<file path="config.mk">
export PLATFORM = ihp-sg13g2
export DESIGN_NAME = key_event_decoder
export DESIGN_NICKNAME = d
export VERILOG_FILES = /design/src/rtl/key_pkg.sv /design/src/rtl/key_channel.sv /design/src/rtl/key_event_decoder.sv
export SDC_FILE = /design/constraint.sdc
export NUM_CORES = 1
export LEC_CHECK = 0
export BUFFER_PORTS_ARGS = -buffer_cell sg13g2_buf_2
export CAP_MARGIN = 30
export CORE_MARGIN = 20
export CORE_UTILIZATION = 40
export CTS_BUF_LIST = sg13g2_buf_8
export DETAILED_ROUTE_END_ITERATION = 8
export SLEW_MARGIN = 20
export SYNTH_ARGS = -nofsm -noshare
export SYNTH_HDL_FRONTEND = slang
export SYNTH_SLANG_ARGS = --single-unit
</file>
<file path="constraint.sdc">
create_clock -name clk -period 1.8 [get_ports clk]
set_input_delay 0 -clock clk [delete_from_list [all_inputs] [get_ports clk]]
set_output_delay 0 -clock clk [all_outputs]
set_load 0.005 [all_outputs]
</file>
<file path="src/rtl/key_pkg.sv">
// key_pkg: shared types and board defaults for the pushbutton event decoder.
// The default cycle constants assume the 50 MHz board clock.
package key_pkg;

    // Per-key debounce / hold state machine encoding.
    typedef enum logic [2:0] {
        IDLE       = 3'd0,
        DB_PRESS   = 3'd1,
        PRESSED    = 3'd2,
        HELD       = 3'd3,
        DB_RELEASE = 3'd4
    } key_state_t;

    localparam int unsigned DEF_N_KEYS       = 3;
    localparam int unsigned DEF_DEBOUNCE_CYC = 500_000;     // 10 ms
    localparam int unsigned DEF_HOLD_CYC     = 50_000_000;  // 1 s
    localparam int unsigned DEF_REPEAT_CYC   = 12_500_000;  // 250 ms

    // Largest of three cycle constants; sizes the shared counter width.
    function automatic int unsigned max3(input int unsigned a,
                                         input int unsigned b,
                                         input int unsigned c);
        int unsigned m;
        m = (a > b) ? a : b;
        m = (m > c) ? m : c;
        return m;
    endfunction

endpackage

</file>
<file path="src/rtl/key_channel.sv">
// key_channel: one pushbutton's synchronizer, debounce/hold FSM, counters and
// event strobes. The raw key is active-low and asynchronous to clk.
// Optional auto-repeat while HELD is compiled in with `define KEY_REPEAT_EN;
// without it repeat_pulse is tied low and no repeat counter exists.
//
//   state      | meaning
//   -----------+-----------------------------------------------------------
//   IDLE       | key released and stable; waiting for a synchronized press
//   DB_PRESS   | press seen, counting stable cycles before accepting it
//   PRESSED    | press accepted; counting towards the long-hold threshold
//   HELD       | long hold reached; held=1 (auto-repeat runs here if built)
//   DB_RELEASE | release seen, counting stable cycles; was_held picks return
module key_channel
    import key_pkg::*;
#(
    parameter int unsigned DEBOUNCE_CYC = DEF_DEBOUNCE_CYC,
    parameter int unsigned HOLD_CYC     = DEF_HOLD_CYC,
    parameter int unsigned REPEAT_CYC   = DEF_REPEAT_CYC
) (
    input  logic clk,
    input  logic reset,
    input  logic key_n,
    output logic key_down,
    output logic press_pulse,
    output logic release_pulse,
    output logic hold_pulse,
    output logic held,
    output logic repeat_pulse
);

    // One counter width covers every terminal count so no counter can wrap.
    localparam int unsigned CNT_W = $clog2(max3(DEBOUNCE_CYC, HOLD_CYC, REPEAT_CYC) + 1);

    localparam logic [CNT_W-1:0] DB_LAST   = CNT_W'(DEBOUNCE_CYC - 1);
    localparam logic [CNT_W-1:0] HOLD_LAST = CNT_W'(HOLD_CYC - 1);
    localparam logic [CNT_W-1:0] CNT_MAX   = '1;

    function automatic logic [CNT_W-1:0] sat_inc(input logic [CNT_W-1:0] v);
        return (v == CNT_MAX) ? v : v + 1'b1;
    endfunction

    logic sync1_q, sync1_d;
    logic sync2_q, sync2_d;
    logic p_s;

    key_state_t       state_q, state_d;
    logic [CNT_W-1:0] db_cnt_q, db_cnt_d;
    logic [CNT_W-1:0] hold_cnt_q, hold_cnt_d;
    logic             was_held_q, was_held_d;

    logic key_down_q, key_down_d;
    logic held_q, held_d;
    logic press_q, press_d;
    logic release_q, release_d;
    logic hold_q, hold_d;

    // Two-flop synchronizer; nothing looks at the raw pin before the second flop.
    always_comb begin
        sync1_d = key_n;
        sync2_d = sync1_q;
    end

    assign p_s = ~sync2_q;

    // Next-state and strobe decode for the debounce / hold state machine.
    always_comb begin
        state_d    = state_q;
        db_cnt_d   = db_cnt_q;
        hold_cnt_d = hold_cnt_q;
        was_held_d = was_held_q;
        key_down_d = key_down_q;
        held_d     = held_q;
        press_d    = 1'b0;
        release_d  = 1'b0;
        hold_d     = 1'b0;

        unique case (state_q)
            IDLE: begin
                db_cnt_d   = '0;
                hold_cnt_d = '0;
                if (p_s) begin
                    state_d = DB_PRESS;
                end
            end

            DB_PRESS: begin
                if (!p_s) begin
                    state_d = IDLE;
                end else if (db_cnt_q == DB_LAST) begin
                    state_d    = PRESSED;
                    press_d    = 1'b1;
                    key_down_d = 1'b1;
                    db_cnt_d   = '0;
                    hold_cnt_d = '0;
                end else begin
                    db_cnt_d = sat_inc(db_cnt_q);
                end
            end

            // Reaching the hold threshold wins over a release seen the same
            // cycle; the release is then taken from HELD one cycle later.
            PRESSED: begin
                if (hold_cnt_q == HOLD_LAST) begin
                    state_d = HELD;
                    hold_d  = 1'b1;
                    held_d  = 1'b1;
                end else if (!p_s) begin
                    state_d    = DB_RELEASE;
                    was_held_d = 1'b0;
                    db_cnt_d   = '0;
                end else begin
                    hold_cnt_d = sat_inc(hold_cnt_q);
                end
            end

            HELD: begin
                if (!p_s) begin
                    state_d    = DB_RELEASE;
                    was_held_d = 1'b1;
                    db_cnt_d   = '0;
                end
            end

            // A release that does not survive debounce returns to where it came
            // from; the hold count was frozen here, so PRESSED simply resumes.
            DB_RELEASE: begin
                if (p_s) begin
                    state_d = was_held_q ? HELD : PRESSED;
                end else if (db_cnt_q == DB_LAST) begin
                    state_d    = IDLE;
                    release_d  = 1'b1;
                    key_down_d = 1'b0;
                    held_d     = 1'b0;
                    db_cnt_d   = '0;
                end else begin
                    db_cnt_d = sat_inc(db_cnt_q);
                end
            end

            default: begin
                state_d = IDLE;
            end
        endcase
    end

    // State, counters, synchronizer and registered outputs.
    always_ff @(posedge clk) begin
        if (reset) begin
            sync1_q    <= 1'b1;
            sync2_q    <= 1'b1;
            state_q    <= IDLE;
            db_cnt_q   <= '0;
            hold_cnt_q <= '0;
            was_held_q <= 1'b0;
            key_down_q <= 1'b0;
            held_q     <= 1'b0;
            press_q    <= 1'b0;
            release_q  <= 1'b0;
            hold_q     <= 1'b0;
        end else begin
            sync1_q    <= sync1_d;
            sync2_q    <= sync2_d;
            state_q    <= state_d;
            db_cnt_q   <= db_cnt_d;
            hold_cnt_q <= hold_cnt_d;
            was_held_q <= was_held_d;
            key_down_q <= key_down_d;
            held_q     <= held_d;
            press_q    <= press_d;
            release_q  <= release_d;
            hold_q     <= hold_d;
        end
    end

    assign key_down      = key_down_q;
    assign held          = held_q;
    assign press_pulse   = press_q;
    assign release_pulse = release_q;
    assign hold_pulse    = hold_q;

`ifdef KEY_REPEAT_EN
    localparam logic [CNT_W-1:0] REP_LAST = CNT_W'(REPEAT_CYC - 1);

    logic [CNT_W-1:0] rep_cnt_q, rep_cnt_d;
    logic             repeat_q, repeat_d;

    // Auto-repeat: counts only while HELD with the key still down, freezes in
    // DB_RELEASE so a glitch does not restart the period, clears elsewhere.
    always_comb begin
        rep_cnt_d = rep_cnt_q;
        repeat_d  = 1'b0;
        if ((state_q == HELD) && p_s) begin
            if (rep_cnt_q == REP_LAST) begin
                repeat_d  = 1'b1;
                rep_cnt_d = '0;
            end else begin
                rep_cnt_d = sat_inc(rep_cnt_q);
            end
        end else if (state_q != DB_RELEASE) begin
            rep_cnt_d = '0;
        end
    end

    // Repeat counter and strobe registers.
    always_ff @(posedge clk) begin
        if (reset) begin
            rep_cnt_q <= '0;
            repeat_q  <= 1'b0;
        end else begin
            rep_cnt_q <= rep_cnt_d;
            repeat_q  <= repeat_d;
        end
    end

    assign repeat_pulse = repeat_q;
`else
    assign repeat_pulse = 1'b0;
`endif

endmodule

</file>
<file path="src/rtl/key_event_decoder.sv">
// key_event_decoder: turns N_KEYS raw active-low pushbuttons into debounced
// levels and press / release / long-hold strobes for the puzzle logic.
// Each key is handled by its own key_channel; keys never interact.
// Define KEY_REPEAT_EN to get auto-repeat strobes while a key is HELD;
// otherwise repeat_pulse is constant 0 (ports are the same in both builds).
module key_event_decoder
    import key_pkg::*;
#(
    parameter int unsigned N_KEYS       = DEF_N_KEYS,
    parameter int unsigned DEBOUNCE_CYC = DEF_DEBOUNCE_CYC,
    parameter int unsigned HOLD_CYC     = DEF_HOLD_CYC,
    parameter int unsigned REPEAT_CYC   = DEF_REPEAT_CYC
) (
    input  logic              clk,
    input  logic              reset,
    input  logic [N_KEYS-1:0] KEY,
    output logic [N_KEYS-1:0] key_down,
    output logic [N_KEYS-1:0] press_pulse,
    output logic [N_KEYS-1:0] release_pulse,
    output logic [N_KEYS-1:0] hold_pulse,
    output logic [N_KEYS-1:0] held,
    output logic [N_KEYS-1:0] repeat_pulse
);

    for (genvar i = 0; i < N_KEYS; i++) begin : g_key
        key_channel #(
            .DEBOUNCE_CYC (DEBOUNCE_CYC),
            .HOLD_CYC     (HOLD_CYC),
            .REPEAT_CYC   (REPEAT_CYC)
        ) u_channel (
            .clk           (clk),
            .reset         (reset),
            .key_n         (KEY[i]),
            .key_down      (key_down[i]),
            .press_pulse   (press_pulse[i]),
            .release_pulse (release_pulse[i]),
            .hold_pulse    (hold_pulse[i]),
            .held          (held[i]),
            .repeat_pulse  (repeat_pulse[i])
        );
    end

endmodule
</file>
==> results of run 1 <==
worst register-to-register path, delay by kind of cell (launching register included):
family | cells | stage delay, ns
simple gates | 4 | 0.72
buf+inv | 2 | 0.31
compound gates | 2 | 0.30
flops | 1 | 0.23
synthesized netlist by cell type (all sizes together) (26+ instances only):
master / instances
a21oi: 154
a221oi: 37
a22oi: 30
and2: 36
and4: 35
buf: 198
dfrbpq: 189
inv: 88
nand2: 124
nand2b: 30
nand3: 91
nand3b: 26
nand4: 80
nor2: 100
nor3: 54
nor4: 42
o21ai: 136
or4: 27
cell type report:
cell class                 instances  area (um2)  share of cell area
clock inverter                     3        16.3            0.000652
clock buffer                      49        1160              0.0461
inverter                          88         481              0.0192
multi-input combinational       1120       11300               0.450
sequential                       189        9260               0.370
timing repair buffer             186        1480              0.0592
tie                              192        1390              0.0556
what timing repair did:
item                       4_1_cts  5_1_grt
hold buffers                     4        0
hold endpoints to repair         5        0
gates resized for setup          0        5
setup endpoints to repair        0       42
setup buffers                    0        8
where the power goes:
part	switching, mW	total [mW]	internal [mW]
sequential	0.0197	5.73	5.71
combinational	0.232	0.327	0.0951
clock	1.25	3.26	2.00
how the worst min path moves through the flow:
stage,cells past startpoint,to
3_5_place_dp,2,g_key[1].u_channel.sync1_q
3_3_place_gp,2,g_key[1].u_channel.sync1_q
5_1_grt,3,g_key[0].u_channel.sync1_q
2_1_floorplan,1,g_key[0].u_channel.sync1_q
6_report,3,g_key[0].u_channel.sync1_q
4_1_cts,3,g_key[0].u_channel.sync1_q
sequential cells by signal, indices dropped and copies added (netlist names):
name                           cells
g_key.u_channel.db_cnt_q          78
g_key.u_channel.hold_cnt_q        78
g_key.u_channel.state_q            9
g_key.u_channel.held               3
g_key.u_channel.hold_pulse         3
g_key.u_channel.key_down           3
g_key.u_channel.press_pulse        3
g_key.u_channel.release_pulse      3
g_key.u_channel.sync1_q            3
g_key.u_channel.sync2_q            3
g_key.u_channel.was_held_q         3
kinds of logic after synthesis:
kind of cell / Yosys count / share of synthesized area
other cells: 2 / 0.000628
xor+xnor: 8 / 0.00502
flops: 189 / 0.400
compound gates: 369 / 0.159
buf+inv: 286 / 0.113
mux: 12 / 0.00941
simple gates: 731 / 0.313
metal layers:
layer	routed length (um)	up-vias	track usage
Metal1	-	6086	-
Metal2	23600	5410	0.182
Metal3	18700	237	0.114
Metal4	1180	0	0.000930
Metal5	0	-	0
through the flow:
stage               worst slack (ns)  hold slack (ns)  cells
floorplan                      0.285            0.105   1787
global placement               0.143            0.167   1763
detailed placement             0.127            0.165   1763
CTS                            0.114            0.199   1819
global route                 0.00147            0.194   1827
finish                         0.123            0.224   1827
==> impl_metrics.ini, run 1 <==
[outcome]
status = finished, violations left
violations = fanout limit

[global_routing]
grt_pass1_vias = 11600
track_usage = 0.0726
grt_max_degree = 17
grt_pass1_wl_um = 70600
overflow = 0
antenna_found_initial = 0

[detailed_routing]
drtIter0Drc = 507
vias = 11700
wl_per_cell_um = 23.8
ant_nets = 0
vias_per_cell = 6.42
dr.pass1.iters = 6
routed_wl_um = 43500
drc = 0

[cells_and_area]
final_cell_mix = dfrbpq_1 (189), tiehi (189), a21oi_1 (150), buf_1 (140), o21ai_1 (136)
drive_gt1_frac = 0.0657
antenna-diode-count = 0
nets = 1831
fillers = 3467
synthToLayoutAreaGrowth_pct = 8.34
fin_area_mm2 = 0.0251
fin_util = 0.445

[power_and_ir_drop]
cellLeakagePower_nw = 2030
worst_ir_drop_vdd_v = 0.00631
power_density_mw_per_mm2 = 372
power_mw = 9.31

[placed_design]
dp_hpwl_um = 32500
placed_cell_area_mm2 = 0.0237
gp_congestion = 0.470
io_buffers = 19

[worst_setup_path]
crit_buf_inv = 2
r2r_slack_ns = 0.12
crit_slowest_cell = dfrbpq_1
setup.worst_path.start = g_key[1].u_channel.db_cnt_q[20]
worst-endpoint-required_ns = 1.99
crit_arrival_ns = 1.87
crit_cells = 8
worstReg2RegEnd = g_key[1].u_channel.hold_cnt_q[12]
worst_path_largest_cell_delay_ns = 0.23
worstSetupPathType = reg2reg
cp-end-kind = flip-flop
reg2reg_depth = 8
cpLargestDelayFamily = simple AND/OR/NAND/NOR gates
critPathMaxFanout = 8
crit_chain = nor4_2 > nand4_1 > nor4_2 > nand2_1 > buf_1 > buf_1 > a221oi_1 > o21ai_1
r2r-start = g_key[1].u_channel.db_cnt_q[20]
cp-endpoint = g_key[1].u_channel.hold_cnt_q[12]
startpoint_type = flip-flop

[sta]
post-route-period-util = 0.932
tightest_slew_ns = 0.459
clock.fmax_mhz = 596
rsz0062_at_grt = no
final_max_slew_viol_count = 0
finalHoldViolCount = 0
setup_viol_count_final = 0
drv_fanout = 1
fin_skew_ns = 0.00957
fin_tns_setup_ns = 0
min_period_ns = 1.68
slew_headroom = 0.817

[synth]
synth-main-ff-cell = dfrbpq_1
ys_ff_latch = 189
yosysTopAreaCell = dfrbpq_1
ys_types = 37
syn_inst = 1597
avgSynthCellArea_um2 = 14.5
yosys-top-cells-area = dfrbpq_1 (40%), a21oi_1 (5.9%), o21ai_1 (5.3%)
yosysWarnings = 1
ys_seq_area_frac = 0.400
syn_area_mm2 = 0.0231
yosysTopAreaCellShare = 0.400

[clock_tree]
clock_path_buffers = 3
ctsRootBufferMaster = buf_8
path_clk_slew_ns = 0.03
h-tree-depth = 5
cts_tree = built
cts_made_buffers = 49
clk_latency_ns = 0.32
clkSinkCount = 189

[hold_path]
hp-class = in2reg
worstHoldStart = KEY[0]

[floorplanning]
die_h_um = 280
pin_count = 23
tap_cells = 0
core-area_mm2 = 0.0562
die-area_mm2 = 0.0787
start_util = 0.411
rows = 62
die_x_um = 280

[job]
cap_violations = 0
No activity file was read; power rests on OpenSTA's default activity.
==> run 2: changes to the inputs <==
--- a/config.mk
+++ b/config.mk
@@ -9,8 +9,9 @@
 export CAP_MARGIN = 30
 export CORE_MARGIN = 20
 export CORE_UTILIZATION = 40
-export CTS_BUF_LIST = sg13g2_buf_8
+export CTS_BUF_LIST = sg13g2_buf_4
 export DETAILED_ROUTE_END_ITERATION = 8
+export RECOVER_POWER = 25
 export SLEW_MARGIN = 20
 export SYNTH_ARGS = -nofsm -noshare
 export SYNTH_HDL_FRONTEND = slang
==> run 2 against run 1 <==
The flow still finishes with violations (fanout limit). Register-to-register slack barely moved. Clock skew grew 0.0034 ns. Total power is 13% lower. Routed wire length shrank 0.46%. Largest power group unchanged. Non-clock buffer count shrank 1. Via count is essentially flat. First-iteration DRC count rose by 3.2%. Cell count hardly changed. Worst hold slack worse by 0.087 ns. Combinational power is essentially flat. Critical endpoint is now g_key[0].u_channel.hold_cnt_q[4]. Count of clock-buffer cells in the layout unchanged.
==> impl_metrics.ini, run 2 (synthesis results as in run 1) <==
[floorplanning]
tap_cells = 0
core-area_mm2 = 0.0562
die_h_um = 280
start_util = 0.411
die-area_mm2 = 0.0787
rows = 62
die_x_um = 280
pin_count = 23

[worst_setup_path]
cp_common_cell = or4_1
crit_buf_inv = 1
cpLargestDelayFamily = simple AND/OR/NAND/NOR gates
worst_path_largest_cell_delay_ns = 0.25
crit_chain = nand4_1 > or4_1 > or4_1 > a221oi_1 > buf_1 > and4_1 > nor3_1
cp-end-kind = flip-flop
worst-endpoint-required_ns = 2.07
worstSetupPathType = reg2reg
critPathMaxFanout = 6
startpoint_type = flip-flop
crit_arrival_ns = 1.95
r2r_slack_ns = 0.12
crit_slowest_cell = or4_1

[global_routing]
grt_pass1_wl_um = 70600
grt_max_degree = 17
overflow = 0
antenna_found_initial = 0
track_usage = 0.0724
grt_pass1_vias = 11600

[cells_and_area]
final_cell_mix = dfrbpq_1 (189), tiehi (189), buf_1 (157), a21oi_1 (150), o21ai_1 (136)
fillers = 3516
antenna-diode-count = 0
drive_gt1_frac = 0.0564
reg_top3 = g_key.u_channel.db_cnt_q (78), g_key.u_channel.hold_cnt_q (78), g_key.u_channel.state_q (9)
fin_area_mm2 = 0.0246
synthToLayoutAreaGrowth_pct = 6.30
nets = 1830

[clock_tree]
clk_latency_ns = 0.40
ctsRootBufferMaster = buf_4
clock_path_buffers = 3
path_clk_slew_ns = 0.05
h-tree-depth = 5
cts_made_buffers = 49
cts_tree = built
clkSinkCount = 189

[detailed_routing]
routed_wl_um = 43300
route.metal3.wl_um = 18700
vias_per_cell = 6.42
wl_per_cell_um = 23.7
drtIter0Drc = 523
drt-metal2-wl_um = 23400
ant_nets = 0
drc = 0
dr.pass1.iters = 4
route.metal4.wl_um = 1180
vias = 11700

[sta]
fin_skew_ns = 0.0130
drv_fanout = 1
setup_viol_count_final = 0
finalHoldViolCount = 0
slew_headroom = 0.813
final_max_slew_viol_count = 0
rsz0062_at_grt = no
tightest_slew_ns = 0.468
min_period_ns = 1.68
fin_tns_setup_ns = 0
post-route-period-util = 0.935
clock.fmax_mhz = 594

[placed_design]
dp_hpwl_um = 32500
io_buffers = 19
gp_congestion = 0.470
placed_cell_area_mm2 = 0.0237

[job]
cap_violations = 0

[power_and_ir_drop]
power_density_mw_per_mm2 = 329
cellLeakagePower_nw = 2040
worst_ir_drop_vdd_v = 0.0104

[outcome]
violations = fanout limit
status = finished, violations left

[hold_path]
hp-class = in2reg
==> run 2: cell count changes in the layout (fill, tap and decap cells not counted) <==
cell    before  now
buf_4        1   51
buf_8       50    1
buf_2       40   21
buf_1      140  157
nor3_1      47   46
nor3_2       7    8
==> run 2: worst paths after layout <==
kind / from / endpoint / cells after the start
min reg2reg: g_key[1].u_channel.sync1_q / g_key[1].u_channel.sync2_q / 1
min: KEY[0] / g_key[0].u_channel.sync1_q / 3
max reg2reg: g_key[0].u_channel.db_cnt_q[17] / g_key[0].u_channel.hold_cnt_q[4] / 7
max: g_key[0].u_channel.db_cnt_q[17] / g_key[0].u_channel.hold_cnt_q[4] / 7
==> run 2: stage by stage <==
step                      instances  power (mW)  utilization  setup WS (ns)  hold slack (ns)
after floorplan                1787        6.03            -          0.285            0.105
after detailed placement       1763        6.09        0.422          0.127            0.165
after CTS                      1819        8.14        0.436          0.100            0.100
after global routing           1826        8.36        0.437       0.000601           0.0720
after global placement         1763        6.09        0.422          0.143            0.167
final                          1826        8.09        0.437          0.118            0.137
==> run 2: area by class of cell <==
cell class	instances	area, um2	area share
tie	192	1390	0.0567
clock buffer	49	711	0.0289
timing repair buffer	185	1450	0.0589
inverter	88	481	0.0196
clock inverter	3	16.3	0.000664
sequential	189	9260	0.377
multi-input combinational	1120	11300	0.459
==> run 2: what timing repair did <==
action / in CTS / in global routing
setup buffers: 0 / 7
gates resized for setup: 0 / 7
hold buffers: 4 / 0
endpoints found under the hold margin: 5 / 0
endpoints found under the setup margin: 0 / 56
==> run 2: power by group <==
part	internal, mW	total (mW)	switching (mW)
registers	5.68	5.70	0.0196
logic	0.0947	0.326	0.231
clock network	1.00	2.06	1.06
total	6.78	8.09	1.31
==> run 2: worst register-to-register path, delay by kind of cell (launching register included) <==
family / cells / stage delay, ns
AO/OA/AOI/OAI: 1 / 0.23
flip-flops: 1 / 0.24
buffers and inverters: 1 / 0.19
AND/OR/NAND/NOR: 5 / 0.90
==> run 2: layer usage <==
metal   track usage  share of wire  vias to the layer above
Metal5            0              0                        -
Metal3        0.114           0.43                      241
Metal2        0.181           0.54                     5406
Metal1            -              -                     6076
Metal4     0.000712          0.027                        0
==> run 3: changes to the inputs <==
==> constraint.sdc (replaced) <==
create_clock -name clk -period 1.6 [get_ports clk]
set_input_delay 0 -clock clk [delete_from_list [all_inputs] [get_ports clk]]
set_output_delay 0 -clock clk [all_outputs]
set_load 0.005 [all_outputs]
==> run 3 against run 2 <==
The run still ends with fanout limit unresolved. Non-clock buffer count grew 130. Register-to-register slack lost 0.05 ns. Combinational power grew 19%. Die area is the same. Count of clock-buffer cells in the layout is the same. Global-route usage grew 0.099 points. Critical path depth is the same.
==> impl_metrics.ini, run 3 (synthesis results as in run 1) <==
[floorplanning]
start_util = 0.411
die_x_um = 280
die-area_mm2 = 0.0787
pin_count = 23
rows = 62
tap_cells = 0
die_h_um = 280
core-area_mm2 = 0.0562

[detailed_routing]
routed_wl_um = 44600
vias = 12200
drtIter0Drc = 706
wl_per_cell_um = 22.8
drc = 0
dr.pass1.iters = 5
vias_per_cell = 6.23
ant_nets = 0

[power_and_ir_drop]
worst_ir_drop_vdd_v = 0.00470
power_mw = 9.13
netSwitchingPower_mw = 1.48
combPwrFrac = 0.042
seq_power_share = 0.703
cellLeakagePower_nw = 1960
switching_share = 0.162
power_density_mw_per_mm2 = 354
p_int_mw = 7.65
clock_power_share = 0.255

[clock_tree]
ctsRootBufferMaster = buf_4
h-tree-depth = 5
clk_latency_ns = 0.41
clock_path_buffers = 3
clkSinkCount = 189
cts_made_buffers = 49
path_clk_slew_ns = 0.05
cts_tree = built

[sta]
final_max_slew_viol_count = 0
setup_slack_ns = 0.0647
post-route-period-util = 0.960
clock.fmax_mhz = 651
finalHoldViolCount = 0
min_period_ns = 1.54
tightest_slew_ns = 0.360
fin_skew_ns = 0.0204
rsz0062_at_grt = yes
drv_fanout = 1
slew_headroom = 0.856
setup_viol_count_final = 0

[cells_and_area]
drive_gt1_frac = 0.0823
reg_top3 = g_key.u_channel.db_cnt_q (78), g_key.u_channel.hold_cnt_q (78), g_key.u_channel.state_q (9)
synthToLayoutAreaGrowth_pct = 11.5
final_cell_mix = buf_1 (260), tiehi (189), dfrbpq_1 (168), a21oi_1 (150), o21ai_1 (136)
stdcell_count = 1956
fin_util = 0.458
nets = 1960
fin_area_mm2 = 0.0258
layout_commonest_cell = buf_1
antenna-diode-count = 0

[global_routing]
antenna_found_initial = 0
grt_busiest_layer = Metal2
track_usage = 0.0734
grt_pass1_vias = 11900
grt_util_metal2 = 0.185
grt_pass1_wl_um = 71500
grt_max_degree = 17
use_metal4 = 0.000602
grt_util_metal3 = 0.115
overflow = 0

[worst_setup_path]
crit_buf_inv = 1
startpoint_type = flip-flop
cp-end-kind = flip-flop
worst-endpoint-required_ns = 1.86
setup.worst_path.start = g_key[0].u_channel.db_cnt_q[3]
r2r-start = g_key[0].u_channel.db_cnt_q[3]
r2r_slack_ns = 0.06
crit_slowest_cell = dfrbpq_1
worstSetupPathType = reg2reg
crit_chain = nand3b_1 > or4_1 > or4_1 > a221oi_1 > buf_2 > nand4_1 > a221oi_1
cpLargestDelayFamily = simple AND/OR/NAND/NOR gates
worst_path_largest_cell_delay_ns = 0.23
critPathMaxFanout = 4
crit_arrival_ns = 1.80

[outcome]
status = finished, violations left
violations = fanout limit

[hold_path]
hp-class = in2reg
worstHoldStart = KEY[0]

[job]
cap_violations = 0

[placed_design]
placed_cell_area_mm2 = 0.0245
placedCellCount = 1858
pre_cts_ws_ns = -0.0815
dp_hpwl_um = 33700
io_buffers = 19
gp_congestion = 0.467
run 3: changes by cell type in the layout (fill, tap and decap cells not counted), sizes merged:
cell	change
buf	+130
run 3: per-layer routing:
metal   wire length [um]  part of all wire
Metal5                59            0.0013
Metal4              1670             0.037
Metal3             19000              0.43
Metal2             23900              0.54
run 3: worst register-to-register path: cells and delay by family (launching register included):
kind	cells	stage delay (ns)
AO/OA/AOI/OAI	2	0.35
flip-flops	1	0.23
AND/OR/NAND/NOR	4	0.69
buffers and inverters	1	0.13
run 3: final timing paths:
kind                                             to  cells past startpoint
setup / recovery  g_key[0].u_channel.hold_cnt_q[25]                      7
hold / removal           g_key[0].u_channel.sync1_q                      3
setup reg to reg  g_key[0].u_channel.hold_cnt_q[25]                      7
hold reg to reg          g_key[1].u_channel.sync2_q                      1
run 3: timing repair:
action,4_1_cts,5_1_grt
hold buffers,4,0
hold endpoints to repair,16,0
gates resized for setup,0,51
setup endpoints to repair,14,133
pin swaps,2,41
setup buffers,2,41
run 3: stage by stage:
stage / TNS, ns / hold slack, ns
after floorplan: 0 / 0.105
after global placement: -0.446 / 0.176
after detailed placement: -0.770 / 0.177
after CTS: 0 / 0.111
after global routing: -0.867 / 0.0963
final: 0 / 0.136
run 3: final cells by class:
type,count,area (um2)
tie cells,192,1390
repair buffers,315,2530
clock inverters,3,16.3
fillers,3519,30500
flip-flops and latches,189,9300
clock buffers,49,711
inverters,88,481
multi-input cells,1120,11300
run 3: power by group through the flow:
stage / Combinational [mW] / Clock (mW) / Sequential (mW)
3_5_place_dp: 0.356 / 0 / 6.50
4_1_cts: 0.365 / 2.40 / 6.41
3_3_place_gp: 0.353 / 0 / 6.50
5_1_grt: 0.436 / 2.59 / 6.41
2_1_floorplan: 0.290 / 0 / 6.49
6_report: 0.387 / 2.33 / 6.42
